$ cat src/rtl/multicycle_control_unit.sv
// Multicycle RV32I main control FSM.
// Sequences fetch/decode/execute/memory/writeback over a shared memory port.
module multicycle_control_unit #(
    parameter bit ENABLE_JAL      = 1'b1,
    parameter bit TRAP_ON_ILLEGAL = 1'b1,
    parameter int MEM_TIMEOUT     = 0,
    parameter int CNT_W           = 32
) (
    input  logic             clk,
    input  logic             reset,
    input  logic [6:0]       OPCode,
    input  logic             Zero,
    input  logic             mem_ready,
    output logic             PCWrite,
    output logic [1:0]       PCSrc,
    output logic             IorD,
    output logic             IRWrite,
    output logic             MemRead,
    output logic             MemWrite,
    output logic [1:0]       MemtoReg,
    output logic [1:0]       ALUSrcA,
    output logic [1:0]       ALUSrcB,
    output logic [1:0]       ALUOp,
    output logic             RegWrite,
    output logic             Branch,
    output logic             Illegal,
    output logic [CNT_W-1:0] retired
);

    typedef enum logic [3:0] {
        S_FETCH, S_DECODE, S_MEMADR, S_MEMRD,
        S_MEMWB, S_MEMWR, S_EXECR, S_EXECI,
        S_ALUWB, S_BEQ, S_JAL, S_TRAP
    } state_t;

    localparam logic [6:0] OP_LOAD  = 7'b0000011;
    localparam logic [6:0] OP_STORE = 7'b0100011;
    localparam logic [6:0] OP_R     = 7'b0110011;
    localparam logic [6:0] OP_I     = 7'b0010011;
    localparam logic [6:0] OP_BEQ   = 7'b1100011;
    localparam logic [6:0] OP_JAL   = 7'b1101111;

    localparam int TW = (MEM_TIMEOUT > 0) ? $clog2(MEM_TIMEOUT + 1) : 1;

    state_t           r_state;
    state_t           w_next;
    logic [TW-1:0]    r_wait;
    logic [CNT_W-1:0] r_retired;
    logic             w_wait_st;
    logic             w_timeout;
    logic             w_retire;

    assign w_wait_st = (r_state == S_FETCH) ||
                       (r_state == S_MEMRD) ||
                       (r_state == S_MEMWR);

    // mem_ready on the expiry cycle still advances normally
    assign w_timeout = (MEM_TIMEOUT > 0) && !mem_ready &&
                       (r_wait == TW'(MEM_TIMEOUT));

    // the illegal-NOP path (DECODE -> FETCH) is deliberately excluded
    assign w_retire = (w_next == S_FETCH) &&
                      ((r_state == S_MEMWB) || (r_state == S_MEMWR) ||
                       (r_state == S_ALUWB) || (r_state == S_BEQ) ||
                       (r_state == S_JAL));

    assign retired = r_retired;

    // state register
    always_ff @(posedge clk) begin
        if (reset) r_state <= S_FETCH;
        else       r_state <= w_next;
    end

    // wait counter: runs only while parked in a memory wait state
    always_ff @(posedge clk) begin
        if (reset)
            r_wait <= '0;
        else if ((MEM_TIMEOUT > 0) && w_wait_st && (w_next == r_state))
            r_wait <= r_wait + TW'(1);
        else
            r_wait <= '0;
    end

    // retired-instruction counter, wraps naturally
    always_ff @(posedge clk) begin
        if (reset)         r_retired <= '0;
        else if (w_retire) r_retired <= r_retired + CNT_W'(1);
    end

    // next-state and Moore/Mealy control outputs
    always_comb begin
        w_next   = r_state;
        PCWrite  = 1'b0;
        PCSrc    = 2'b00;
        IorD     = 1'b0;
        IRWrite  = 1'b0;
        MemRead  = 1'b0;
        MemWrite = 1'b0;
        MemtoReg = 2'b00;
        ALUSrcA  = 2'b00;
        ALUSrcB  = 2'b00;
        ALUOp    = 2'b00;
        RegWrite = 1'b0;
        Branch   = 1'b0;
        Illegal  = 1'b0;
        unique case (r_state)
            S_FETCH: begin
                MemRead = 1'b1;
                ALUSrcB = 2'b01;
                IRWrite = mem_ready;
                PCWrite = mem_ready;
                if (mem_ready)      w_next = S_DECODE;
                else if (w_timeout) w_next = S_TRAP;
            end
            S_DECODE: begin
                ALUSrcA = 2'b10;
                ALUSrcB = 2'b10;
                if (OPCode == OP_LOAD || OPCode == OP_STORE)
                    w_next = S_MEMADR;
                else if (OPCode == OP_R)
                    w_next = S_EXECR;
                else if (OPCode == OP_I)
                    w_next = S_EXECI;
                else if (OPCode == OP_BEQ)
                    w_next = S_BEQ;
                else if (ENABLE_JAL && OPCode == OP_JAL)
                    w_next = S_JAL;
                else
                    w_next = TRAP_ON_ILLEGAL ? S_TRAP : S_FETCH;
            end
            S_MEMADR: begin
                ALUSrcA = 2'b01;
                ALUSrcB = 2'b10;
                w_next  = (OPCode == OP_LOAD) ? S_MEMRD : S_MEMWR;
            end
            S_MEMRD: begin
                MemRead = 1'b1;
                IorD    = 1'b1;
                if (mem_ready)      w_next = S_MEMWB;
                else if (w_timeout) w_next = S_TRAP;
            end
            S_MEMWB: begin
                RegWrite = 1'b1;
                MemtoReg = 2'b01;
                w_next   = S_FETCH;
            end
            S_MEMWR: begin
                MemWrite = 1'b1;
                IorD     = 1'b1;
                if (mem_ready)      w_next = S_FETCH;
                else if (w_timeout) w_next = S_TRAP;
            end
            S_EXECR: begin
                ALUSrcA = 2'b01;
                ALUOp   = 2'b10;
                w_next  = S_ALUWB;
            end
            S_EXECI: begin
                ALUSrcA = 2'b01;
                ALUSrcB = 2'b10;
                ALUOp   = 2'b11;
                w_next  = S_ALUWB;
            end
            S_ALUWB: begin
                RegWrite = 1'b1;
                w_next   = S_FETCH;
            end
            S_BEQ: begin
                Branch  = 1'b1;
                ALUSrcA = 2'b01;
                ALUOp   = 2'b01;
                PCSrc   = 2'b01;
                PCWrite = Zero;
                w_next  = S_FETCH;
            end
            S_JAL: begin
                PCSrc    = 2'b01;
                PCWrite  = 1'b1;
                RegWrite = 1'b1;
                MemtoReg = 2'b10;
                w_next   = S_FETCH;
            end
            S_TRAP: begin
                Illegal = 1'b1;
            end
            default: w_next = S_FETCH;
        endcase
    end

endmodule
$ cat config.mk
export PLATFORM = asap7
export DESIGN_NAME = multicycle_control_unit
export DESIGN_NICKNAME = d
export VERILOG_FILES = /design/src/rtl/multicycle_control_unit.sv
export SDC_FILE = /design/constraint.sdc
export NUM_CORES = 1
export LEC_CHECK = 0
export ABC_CLOCK_PERIOD_IN_PS = 290
export BUFFER_PORTS_ARGS = -buffer_cell BUFx2_ASAP7_75t_R
export CAP_MARGIN = 25
export CELL_PAD_IN_SITES_DETAIL_PLACEMENT = 0
export CELL_PAD_IN_SITES_GLOBAL_PLACEMENT = 2
export CORE_MARGIN = 1
export CORE_UTILIZATION = 30
export CORNER = BC
export CTS_BUF_LIST = BUFx2_ASAP7_75t_R BUFx4_ASAP7_75t_R BUFx8_ASAP7_75t_R
export DETAILED_ROUTE_END_ITERATION = 6
export MAX_ROUTING_LAYER = M5
export PLACE_DENSITY = 0.77
export SLEW_MARGIN = 20
export SYNTH_ARGS = -nofsm -noshare
export SYNTH_HDL_FRONTEND = slang
export SYNTH_SLANG_ARGS = --single-unit
$ cat constraint.sdc
# times in ps, capacitances in fF
create_clock -name clk -period 290 [get_ports clk]
set_input_delay 43.5 -clock clk [delete_from_list [all_inputs] [get_ports clk]]
set_output_delay 43.5 -clock clk [all_outputs]
set_load 1 [all_outputs]
After elaboration in Yosys (flattened, before gate mapping)
Index checks and enable logic that the tools add are counted.
{"block": "word_totals", "register_bits": 36, "input_bits": 11}
{"block": "classes", "addsub": 1, "n_eq_ne": 17, "mux": 23, "reduce_logical": 15}
{"op": "32-bit by 1-bit adder with 32-bit output (second input constant)", "count": 1}
{"op": "4-bit case mux with 7 select lines", "count": 1}
{"op": "4-bit 2-to-1 mux", "count": 6}
{"op": "4-bit by 3-bit equality test with 1-bit output (second input constant)", "count": 4}
{"op": "4-bit equality test (second input constant)", "count": 4}
{"op": "7-bit by 6-bit equality test with 1-bit output (second input constant)", "count": 2}
{"op": "7-bit equality test (second input constant)", "count": 2}
{"op": "2-bit case mux with 2 select lines", "count": 3}
{"op": "1-bit 2-to-1 mux", "count": 9}
{"op": "4-bit by 2-bit equality test with 1-bit output (second input constant)", "count": 2}
{"op": "4-bit zero test", "count": 2}
{"op": "2-bit OR reduction", "count": 4}
{"op": "7-bit by 2-bit equality test with 1-bit output (second input constant)", "count": 1}
{"op": "7-bit by 5-bit equality test with 1-bit output (second input constant)", "count": 1}
{"op": "2-bit case mux with 3 select lines", "count": 1}
{"op": "3-bit OR reduction", "count": 2}
{"op": "1-bit logical OR", "count": 5}
{"op": "4-bit by 1-bit equality test with 1-bit output (second input constant)", "count": 1}
{"op": "4-bit OR reduction", "count": 1}
{"op": "3-bit 2-to-1 mux", "count": 1}
{"op": "1-bit case mux with 3 select lines", "count": 1}
{"op": "2-bit 2-to-1 mux", "count": 1}
{"op": "1-bit logical AND", "count": 1}

Longest topological paths before layout
Gate-level depths: netlist of run 1.
{"block": "logic_depth", "depth_word": 9, "mapped_depth": 7, "ltp_nobuf": 6}

Worst setup path before layout of run 1
OpenSTA, ideal clock, no wires.
{"block": "synth_timing", "path_type": "flip-flop to flip-flop", "startpoint": "reg r_retired[15], in the netlist retired[15]", "endpoint": "reg r_retired[31], in the netlist retired[31]", "setup_time_ps": 14.9, "t_arrival_ps": 203.2, "slack_ps": 71.9, "stages_incl_launch_ff": 7, "n_path_buf": 0, "synth_period_minus_slack_ps": 218.1, "cell_sequence": "DFFHQNx1 -> OR3x2 -> OR4x1 -> OR5x1 -> OR4x1 -> XNOR2x1 -> AND2x4"}
{"block": "synth_between", "elab_chain_cells": 1}
{"element": "from (decl)", "line_no": "48", "text": "logic [CNT_W-1:0] r_retired;"}
{"element": "from (signal assigned)", "line_no": "88", "text": "else if (w_retire) r_retired <= r_retired + CNT_W'(1);"}
{"element": "32-bit by 1-bit adder with 32-bit output", "line_no": "88"}
No other way between the ends.
A chain may end at the register's enable or synchronous reset.

Worst setup path after layout of run 1
{"block": "layout_timing", "startpoint": "reg r_state[2]", "endpoint": "out RegWrite"}
{"block": "layout_between", "elab_chain_cells": 3, "word_cells_on_any_way": 5, "cone_classes": "eq/ne: 3; mux: 1; reduce/logical: 1"}
{"element": "from (decl)", "line_no": "45", "text": "state_t r_state;"}
{"element": "from (signal assigned)", "line_no": "72", "text": "else r_state <= w_next;"}
{"element": "4-bit by 3-bit equality test with 1-bit output or 4-bit equality test (tied branches)", "line_no": "107", "text": "unique case (r_state)"}
{"element": "3-bit OR reduction (no source line) (*)"}
{"element": "1-bit 2-to-1 mux (*)", "line_no": "107"}
{"element": "to (decl)", "line_no": "24", "text": "output logic RegWrite,"}
Mark *: on every way between the ends. The rest lies on a longest branch, timed or not.

==> results of run 1 <==
==> layer usage <==
layer / up-vias / GRT usage / part of all wire
M6: 0 / - / 0
M3: 114 / 0.1120 / 0.47
M7: - / - / 0
M5: 0 / 0.01318 / 0.029
M2: 1444 / 0.1360 / 0.44
M4: 32 / 0.02086 / 0.063
M1: 1093 / - / -
==> cells by family (layout without fill, tap and decap cells) <==
group,count (synthesis),count (layout)
other,1,1
DFF,36,36
buffers and inverters,60,116
xor gates and xnor gates,18,18
AOI/OAI and AO/OA,34,34
and+or+nand+nor,139,139
==> cells in the final DEF (no fill, tap or decap), types with 2 or more instances in the layout <==
| cell type | netlist | routed |
|---|---|---|
| NOR3x1 | 2 | 2 |
| AOI21x1 | 2 | 2 |
| BUFx8 | 0 | 2 |
| BUFx2 | 11 | 64 |
| OA21x2 | 8 | 8 |
| AND3x1 | 20 | 20 |
| OAI21x1 | 9 | 9 |
| AND2x2 | 24 | 24 |
| OR4x1 | 21 | 21 |
| INVx1 | 44 | 44 |
| NAND3x1 | 2 | 2 |
| AND4x1 | 5 | 5 |
| AND5x1 | 3 | 3 |
| AO21x1 | 6 | 6 |
| XNOR2x1 | 3 | 3 |
| OA211x2 | 3 | 3 |
| OR2x2 | 7 | 7 |
| AO32x1 | 2 | 2 |
| DFFHQNx1 | 36 | 36 |
| OR5x1 | 8 | 8 |
| NOR2x1 | 8 | 8 |
| XNOR2x2 | 15 | 15 |
| BUFx3 | 2 | 5 |
| OR3x1 | 23 | 23 |
| NAND2x1 | 9 | 9 |
==> how the worst max path moves through the flow <==
stage	end	slack, ps	cells past startpoint
after global routing	RegWrite	44	5
after detailed placement	retired[31]	60	6
after global placement	retired[31]	59	6
after floorplan	retired[31]	72	6
after CTS	RegWrite	51	5
final	RegWrite	51	5
==> area by class of cell <==
type                            instances  area (sq um)
Multi-Input combinational cell        191         20.28
Tap cell                               78         2.274
Fill cell                             592         70.92
Timing Repair Buffer                   64         4.739
Tie cell                                1       0.04374
Clock buffer                            7        0.7144
Inverter                               45         1.983
Sequential cell                        36         10.50
==> state kept, by name, summed over array words and instances (netlist names) <==
register / cells
retired: 32
r_state: 4
==> report_power, final <==
group          total (mW)  switching [mW]  internal (mW)
Clock               0.118          0.0636         0.0543
Combinational       0.100          0.0527         0.0474
Sequential          0.197         0.00431          0.192
Total               0.415           0.121          0.294
==> summary.md, run 1 <==
| Metric | Value |
|---|---|
| Die area | 160.2 sq um |
| Outcome | completed |
| Initial core utilization | 0.3057 |
| DP HPWL | 585.6 um |
| Ys Warns | 1 |
| Xor-xnor portion of the synthesized cell area | 0.08601 |
| Count leader, synth | INVx1 |
| Setup bufs post-CTS | 0 |
| Grt ovf | 0 |
| Root Driver | BUFx2 |
| CP max-delay cell | DFFHQNx1 |
| WS Path Type | reg -> out |
| Vias in the first global route | 2588 |
| Clock slew at reported path FFs | 26 ps |
| # clock sinks | 36 |
| Iter 0 DRT Violations | 36 |
| Area Overhead vs Synth | 18.96% |
| Rel. slew slack | 0.7253 |
| Num CTS Buffers | 5 |
| Util after Layout | 0.3637 |
| Netlist cell types | 38 |
| Die X | 12.66 um |
| Share of layout cells above drive strength 1 | 0.4012 |
| R2R Setup Slk | 61 ps |
| Worst slack, placed | 59.84 ps |
| Top-area cell type share of the netlist area | 0.3081 |
| Cell Count, Final, Fillers Out | 422 |
| Post-Syn Area per Cell | 0.1183 sq um |
| Post-synthesis compound-gate area fraction | 0.1160 |
| Endpoints failing hold | 0 |
| Post-CTS sizing | 0 |
| # diodes | 0 |
| Wire length per cell | 1.808 um |
| First-pass GRT wire length | 1234 um |
| Top cells by count, synth | 44 x INVx1, 36 x DFFHQNx1, 24 x AND2x2 |
| Crit path arrival time | 196 ps |
| Post-synth ARST share | 0 |
| Area share of and/or/nand/nor cells after synthesis | 0.3932 |
| Peak Freq | 4.176 GHz |
| Post-Syn Instances | 288 |
| Ports | 61 |
| Yosys top cell by area | DFFHQNx1 |
| Worst EP required | 247 ps |
| Vias | 2683 |
| Core ar. | 111.5 sq um |
| Vert. Die Dim | 12.66 um |
| Worst path cell trace | INVx1 > AND3x2 > AO21x1 > AND2x2 > BUFx2 |
| Total negative slack | 0 ps |
| CP top delay family | flip-flops |
| Gpl congestion | 0.5567 |
| Pwr dens | 10230 nW/um^2 |
| Row Count | 39 |
| Critical path fanouts, max | 7 |
| Least-Margin Pin Slew | 87.91 ps |
| Crit. Startpoint | r_state[2] |
| Final setup viols | 0 |
| Clock tree buffer depth | 2 |
| CTS tree | built |
| Vias/cell | 6.358 |
| HP Start | reset |
| Max-capacitance violation count | 0 |
| Clock Skew | 3.782 ps |
| Worst min path class | in -> reg |
| Post-route total power | 414.7 uW |
| Placed Area | 39.82 sq um |
| Worst-Skew Late Latency | 39 ps |
| FF-to-FF Start | r_state[2] |
| Hold path depth | 2 |
| Part of the Yosys area used for sequential elements | 0.3081 |
| Synthesized net count | 299 |
| Total Wirelength | 763 um |
| Worst Path Buf+Inv | 2 |
| Post-route cell area | 40.53 sq um |
| Startpoint Class | register |
| CP max stage delay | 54 ps |
| Worst vdd ir | 2.835 mV |
| Placed cells | 415 |
| M4 routed WL | 48 um |
| Largest net degree at the start of global routing | 22 |
| Lkg Pwr | 26.29 nW |
| Setup crit end kind | primary output |
| Synth area leaders | DFFHQNx1 31%, XNOR2x2 7.1%, OR4x1 6.3% |
| Adder-cell area share of the yosys netlist | 0 |
| Post-CTS Hold Fix Bufs | 0 |
| H-tree lvl count | 2 |
| Nets | 355 |
| Worst reg2reg endpoint | retired[10] |
| DR WL M3 | 358 um |
| RSZ-0062 raised after global routing | false |
| GRT Overall Usage | 0.07532 |
| Primary FF master, synth | DFFHQNx1 |
| Hold EP | r_state[0] |
| Antenna Violating Nets Remaining | 0 |
| Fin crit period | 239.4 ps |
| # DRC | 0 |
| WHS | 15.20 ps |
| Largest family of logic cells by synthesized area | simple AND/OR/NAND/NOR gates |
| #FFs+latches synth | 36 |
| Final worst slack | 50.56 ps |
| Period utilization | 0.8256 |
| R2R depth | 6 |
| Drt pass-1 iters | 3 |
| WL M2 | 333 um |
| Slew Viols, Final | 0 |
| Syn Std Cell Area | 34.07 sq um |
| Number of port buffers | 59 |
Note: power is estimated with default switching activity, not from simulation.
==> run 2: changes to the inputs <==
--- a/config.mk
+++ b/config.mk
@@ -5,7 +5,7 @@
 export SDC_FILE = /design/constraint.sdc
 export NUM_CORES = 1
 export LEC_CHECK = 0
-export ABC_CLOCK_PERIOD_IN_PS = 290
+export ABC_CLOCK_PERIOD_IN_PS = 210
 export BUFFER_PORTS_ARGS = -buffer_cell BUFx2_ASAP7_75t_R
 export CAP_MARGIN = 25
 export CELL_PAD_IN_SITES_DETAIL_PLACEMENT = 0
@@ -16,7 +16,7 @@
 export CTS_BUF_LIST = BUFx2_ASAP7_75t_R BUFx4_ASAP7_75t_R BUFx8_ASAP7_75t_R
 export DETAILED_ROUTE_END_ITERATION = 6
 export MAX_ROUTING_LAYER = M5
-export PLACE_DENSITY = 0.77
+export PLACE_DENSITY = 0.8
 export SLEW_MARGIN = 20
 export SYNTH_ARGS = -nofsm -noshare
 export SYNTH_HDL_FRONTEND = slang
==> constraint.sdc (replaced) <==
# times in ps, capacitances in fF
create_clock -name clk -period 210 [get_ports clk]
set_input_delay 31.5 -clock clk [delete_from_list [all_inputs] [get_ports clk]]
set_output_delay 31.5 -clock clk [all_outputs]
set_load 1 [all_outputs]
==> run 2 against run 1 <==
Compared with the run above: setup slack worse by 56 ps; clock power increased by 26%; core utilization grew 5.7 points; the run now ends with setup timing unresolved; combinational power is 86% higher; highest routed layer unchanged; largest power group unchanged; worst hold slack lost 13 ps; cell count grew 14%; sequential cell count is the same; global-route usage increased by 0.20 points; first-iteration DRC count fell by 17%; sequential share of layout area decreased by 3.4 points; register-to-register slack got worse by 56 ps.
==> summary.md, run 2 (synthesis results as in run 1) <==
| Metric | Value |
|---|---|
| Post-route total power | 605.6 uW (+46%) |
| Initial core utilization | 0.3057 (unchanged) |
| GRT Overall Usage | 0.07732 (+0.002002) |
| CP top delay family | flip-flops |
| Wire length per cell | 1.686 um (-6.7%) |
| Clock Skew | 3.306 ps (-0.4753 ps) |
| Endpoints failing hold | 0 (unchanged) |
| Outcome | finished with violations |
| Startpoint Class | register |
| Worst vdd ir | 5.039 mV (+78%) |
| Ports | 61 (unchanged) |
| Row Count | 39 (unchanged) |
| Lkg Pwr | 35.82 nW (+36%) |
| # DRC | 0 (unchanged) |
| Max FFs per register | 32 (unchanged) |
| CTS tree | built |
| H-tree lvl count | 2 (unchanged) |
| Worst path cell trace | BUFx6f > BUFx6f > AND4x1 > AND2x2 > AO221x1 > BUFx3 |
| Slew Viols, Final | 0 (unchanged) |
| Antenna Violating Nets Remaining | 0 (unchanged) |
| Iter 0 DRT Violations | 30 (-17%) |
| Critical path fanouts, max | 3 (-4) |
| RSZ-0062 raised after global routing | true |
| Share of layout cells above drive strength 1 | 0.5087 (+0.1075) |
| CP max stage delay | 49 ps (-6 ps) |
| Max-capacitance violation count | 0 (unchanged) |
| Clock tree buffer depth | 2 (unchanged) |
| Vias/cell | 6.052 (-4.8%) |
| Grt ovf | 0 (unchanged) |
| Least-Margin Pin Slew | 58.19 ps (-29.72 ps) |
| Largest net degree at the start of global routing | 31 (+41%) |
| Worst min path class | in -> reg |
| R2R Setup Slk | 6 ps (-56 ps) |
| Drt pass-1 iters | 3 (unchanged) |
| DP HPWL | 625.9 um (+6.9%) |
| Vias | 2911 (+8.5%) |
| Final worst slack | -5.775 ps (-56.34 ps) |
| Worst Path Buf+Inv | 3 (+1) |
| # clock sinks | 36 (unchanged) |
| Period utilization | 1.027 |
| # diodes | 0 (unchanged) |
| Nets | 413 (+16%) |
| Vert. Die Dim | 12.66 um (unchanged) |
| CP max-delay cell | DFFHQNx2 |
| Root Driver | BUFx2 |
| Most common library cell in the layout ignoring fill and taps | BUFx2 |
| Pwr dens | 12920 nW/um^2 (+26%) |
| Crit path arrival time | 184 ps (-12 ps) |
| First-pass GRT wire length | 1272 um (+3.1%) |
| Peak Freq | 4.634 GHz |
| Failing checks | setup timing |
| Number of port buffers | 59 (unchanged) |
| Worst-Skew Late Latency | 38 ps (about the same) |
| Rel. slew slack | 0.8182 (+0.09289) |
| Total negative slack | -8.739 ps (-8.739 ps) |
| Gpl congestion | 0.5910 (+6.2%) |
| Post-CTS Hold Fix Bufs | 0 (unchanged) |
| Core ar. | 111.5 sq um (unchanged) |
| Num CTS Buffers | 5 (unchanged) |
| Fin crit period | 215.8 ps |
| Area Overhead vs Synth | 37.57% |
| Die X | 12.66 um (unchanged) |
| Clock slew at reported path FFs | 24 ps (-2 ps) |
| Vias in the first global route | 2831 (+9.4%) |
| WS Path Type | reg -> out |
| Total Wirelength | 811 um (+6.3%) |
| Worst EP required | 179 ps (-68 ps) |
| Most frequent CP cell | BUFx6f |
| Commonest non-fill, non-tap cells in the layout | 59 x BUFx2, 57 x BUFx3, 44 x INVx1 |
| Final setup viols | 2 (+2) |
| Setup crit end kind | primary output |
| Die area | 160.2 sq um (unchanged) |
[run 2: worst reg2reg max path, stage delays in order, from the launching register on]
cell	delay, ps
DFFHQNx1	40
OR5x2	49
BUFx3	21
OR3x1	25
OR3x1	31
OAI21x1	13
AND3x1	18
[run 2: metrics by stage]
step                      std cells  utilization  hold slack [ps]  setup WS [ps]  instance area, sq um
after global placement          463       0.3972            46.07          1.140                 44.26
after detailed placement        463       0.3972            46.01        -0.9122                 44.26
final                           481       0.4206            2.490         -5.775                 46.87
after CTS                       475       0.4116            2.443         -5.415                 45.87
after global routing            481       0.4206            2.612         -12.75                 46.87
after floorplan                 288            -            27.82         -3.212                 34.09
[run 2: power breakdown]
part	leakage (nW)	switching, mW	internal, mW
Combinational	29.3	0.0859	0.100
Sequential	6.02	0.00463	0.266
Clock	0.457	0.0836	0.0655
Total	35.8	0.174	0.431
[run 2: layout make-up]
class / instances / area [sq um]
Clock buffer: 8 / 0.6853
Tie cell: 1 / 0.04374
Timing Repair Buffer: 121 / 10.53
Fill cell: 593 / 64.57
Inverter: 45 / 1.983
Multi-Input combinational cell: 192 / 20.83
Tap cell: 78 / 2.274
Sequential cell: 36 / 10.53
[run 2: per-layer routing]
layer,share of wire,wire (um),global-route usage
M2,0.45,363,0.1360
M3,0.47,382,0.1217
M4,0.051,41,0.01301
M5,0.030,24,0.01724
M6,0,0,-
M7,0,0,-
[run 2: final timing paths]
check                            startpoint     endpoint  depth (start not counted)
worst max-delay path             r_state[3]      PCWrite                          6
worst max register to register  retired[13]  retired[23]                          6
worst min register to register   retired[4]   retired[4]                          2
worst min-delay path                  reset   r_state[0]                          2
[run 2: what timing repair did]
item	4_1_cts	5_1_grt
setup buffers	5	5
gates cloned	0	1
setup endpoints to repair	9	20
pin swaps	5	8
gates resized for setup	12	15
==> run 3: changes to the inputs <==
--- a/config.mk
+++ b/config.mk
@@ -9,14 +9,13 @@
 export BUFFER_PORTS_ARGS = -buffer_cell BUFx2_ASAP7_75t_R
 export CAP_MARGIN = 25
 export CELL_PAD_IN_SITES_DETAIL_PLACEMENT = 0
-export CELL_PAD_IN_SITES_GLOBAL_PLACEMENT = 2
-export CORE_MARGIN = 1
+export CELL_PAD_IN_SITES_GLOBAL_PLACEMENT = 1
 export CORE_UTILIZATION = 30
 export CORNER = BC
 export CTS_BUF_LIST = BUFx2_ASAP7_75t_R BUFx4_ASAP7_75t_R BUFx8_ASAP7_75t_R
 export DETAILED_ROUTE_END_ITERATION = 6
 export MAX_ROUTING_LAYER = M5
-export PLACE_DENSITY = 0.8
+export PLACE_DENSITY = 0.68
 export SLEW_MARGIN = 20
 export SYNTH_ARGS = -nofsm -noshare
 export SYNTH_HDL_FRONTEND = slang
==> run 3 against run 2 <==
Compared with the run above: the flow still finishes with violations (setup timing); non-clock buffer count is 4 higher; die area stayed put; sequential share of layout area hardly changed; register-to-register slack hardly changed; first-iteration DRC count is 73% higher; clock power hardly changed; wire length is 4.2% higher; largest cell class unchanged.
==> summary.md, run 3 (synthesis results as in run 1) <==
| Metric | Value |
|---|---|
| CTS tree | built |
| Drt pass-1 iters | 3 (unchanged) |
| Share of layout cells above drive strength 1 | 0.5123 (+0.003570) |
| Max-capacitance violation count | 0 (unchanged) |
| CP top delay family | flip-flops |
| Setup crit end kind | primary output |
| Largest net degree at the start of global routing | 31 (unchanged) |
| Internal Power | 439.9 uW (+1.9%) |
| Comb power frac | 0.319 (+0.012) |
| # DRC | 0 (unchanged) |
| WL M2 | 360 um (-0.83%) |
| Vias in the first global route | 2814 (-0.60%) |
| Antenna Violating Nets Remaining | 0 (unchanged) |
| Cell Count, Final, Fillers Out | 486 (+1.0%) |
| Commonest non-fill, non-tap cells in the layout | 65 x BUFx3, 61 x BUFx2, 44 x INVx1 |
| Period utilization | 1.026 (-0.001985) |
| Number of port buffers | 59 (unchanged) |
| Die X | 12.66 um (unchanged) |
| Clock tree buffer depth | 2 (unchanged) |
| Lkg Pwr | 35.43 nW (-1.1%) |
| Worst slack, placed | -0.1258 ps (+0.7864 ps) |
| Switch share | 0.2888 (+0.001290) |
| Row Count | 39 (unchanged) |
| Slew Viols, Final | 0 (unchanged) |
| Ports | 61 (unchanged) |
| Fin crit period | 215.4 ps (-0.4168 ps) |
| Post-route cell area | 46.76 sq um (-0.25%) |
| Worst-Skew Late Latency | 39 ps (about the same) |
| Die area | 160.2 sq um (unchanged) |
| Clock slew at reported path FFs | 25 ps (about the same) |
| H-tree lvl count | 2 (unchanged) |
| Clock Skew | 3.685 ps (+0.3787 ps) |
| Placed cells | 460 (-0.65%) |
| Final worst slack | -5.358 ps (+0.4168 ps) |
| Sw power | 178.6 uW (+2.6%) |
| Nets | 418 (+1.2%) |
| Startpoint Class | register |
| Top Metal Used | M5 |
| Post-CTS Hold Fix Bufs | 0 (unchanged) |
| Worst path cell trace | BUFx6f > BUFx4f > AND4x1 > AND2x2 > AO221x1 > BUFx3 |
| Worst vdd ir | 3.722 mV (-26%) |
| WS Path Type | reg -> out |
| Final setup viols | 1 (-1) |
| Root Driver | BUFx2 |
| M4 routed WL | 59 um (+44%) |
| Most common library cell in the layout ignoring fill and taps | BUFx3 |
| Worst EP required | 179 ps (about the same) |
| DP HPWL | 642.3 um (+2.6%) |
| CP max-delay cell | DFFHQNx1 |
| # clock sinks | 36 (unchanged) |
| Wire length per cell | 1.739 um (+3.1%) |
| Register share of total power | 0.436 (-0.011) |
| # diodes | 0 (unchanged) |
| Rel. slew slack | 0.8191 (+0.0008980) |
| Post-route total power | 618.5 uW (+2.1%) |
| Core ar. | 111.5 sq um (unchanged) |
| Worst min path class | in -> reg |
| Util after Layout | 0.4195 (-0.001046) |
| Endpoints failing hold | 0 (unchanged) |
| Iter 0 DRT Violations | 52 (+73%) |
| Least-Margin Pin Slew | 57.90 ps (-0.2874 ps) |
| DR WL M3 | 398 um (+4.2%) |
| Grt ovf | 0 (unchanged) |
| Total Wirelength | 845 um (+4.2%) |
| CP max stage delay | 47 ps (about the same) |
| Max FFs per register | 32 (unchanged) |
| Pwr dens | 13230 nW/um^2 (+2.4%) |
| Num CTS Buffers | 5 (unchanged) |
| Outcome | finished with violations |
| Vias/cell | 6.086 (+0.57%) |
| Gpl congestion | 0.5788 (-2.1%) |
| Failing checks | setup timing |
| Vias | 2958 (+1.6%) |
| Vert. Die Dim | 12.66 um (unchanged) |
| First-pass GRT wire length | 1342 um (+5.5%) |
| RSZ-0062 raised after global routing | true |
| Crit path arrival time | 184 ps (about the same) |
| Clock power frac | 0.245 (about the same) |
| GRT Overall Usage | 0.08203 (+0.004704) |
| Area Overhead vs Synth | 37.23% |
| Placed Area | 43.89 sq um (-0.86%) |
| Critical path fanouts, max | 6 (+3) |
| Peak Freq | 4.643 GHz (+0.19%) |
| Worst Path Buf+Inv | 3 (unchanged) |
| Initial core utilization | 0.3057 (unchanged) |
==> run 3: path summary, 6_finish.rpt <==
path / from / to / slack, ps / cells after the start
min: reset / r_state[0] / 2 / 2
min reg2reg: retired[4] / retired[4] / 47 / 2
max: r_state[2] / PCWrite / -5 / 6
max reg2reg: retired[5] / retired[19] / 5 / 7
==> run 3: layout make-up <==
class	count	area, sq um
tie	1	0.04374
multi-input combinational	193	20.79
clock buffer	8	0.6853
fill	599	64.69
sequential	36	10.51
tap	78	2.274
timing repair buffer	125	10.47
inverter	45	1.983
==> run 3: power groups by stage <==
stage	Combinational (mW)	Sequential (mW)	Clock [mW]
after detailed placement	0.161	0.281	0
final	0.198	0.270	0.151
after global routing	0.207	0.270	0.162
after floorplan	0.101	0.282	0
after global placement	0.160	0.281	0
after CTS	0.181	0.270	0.154
==> run 3: what timing repair did <==
item                       CTS  global route
cloned                       1             1
setup buffers                8             8
gates resized for setup      9            10
pin swaps                    4            10
setup endpoints to repair    8            22
hold endpoints to repair     0             0
==> run 3: through the flow <==
step                hold WS [ps]  setup TNS, ps
floorplan                  27.82         -3.212
global placement           45.64              0
finish                     1.947         -5.358
CTS                        2.350         -8.451
detailed placement         46.28        -0.1258
global route               1.554         -39.29
==> run 3: metal layers <==
| metal | vias to the layer above | global-route usage |
|---|---|---|
| M1 | 1225 | - |
| M2 | 1557 | 0.1505 |
| M3 | 144 | 0.1212 |
| M4 | 32 | 0.01742 |
| M5 | 0 | 0.01825 |
| M6 | 0 | - |
| M7 | - | - |
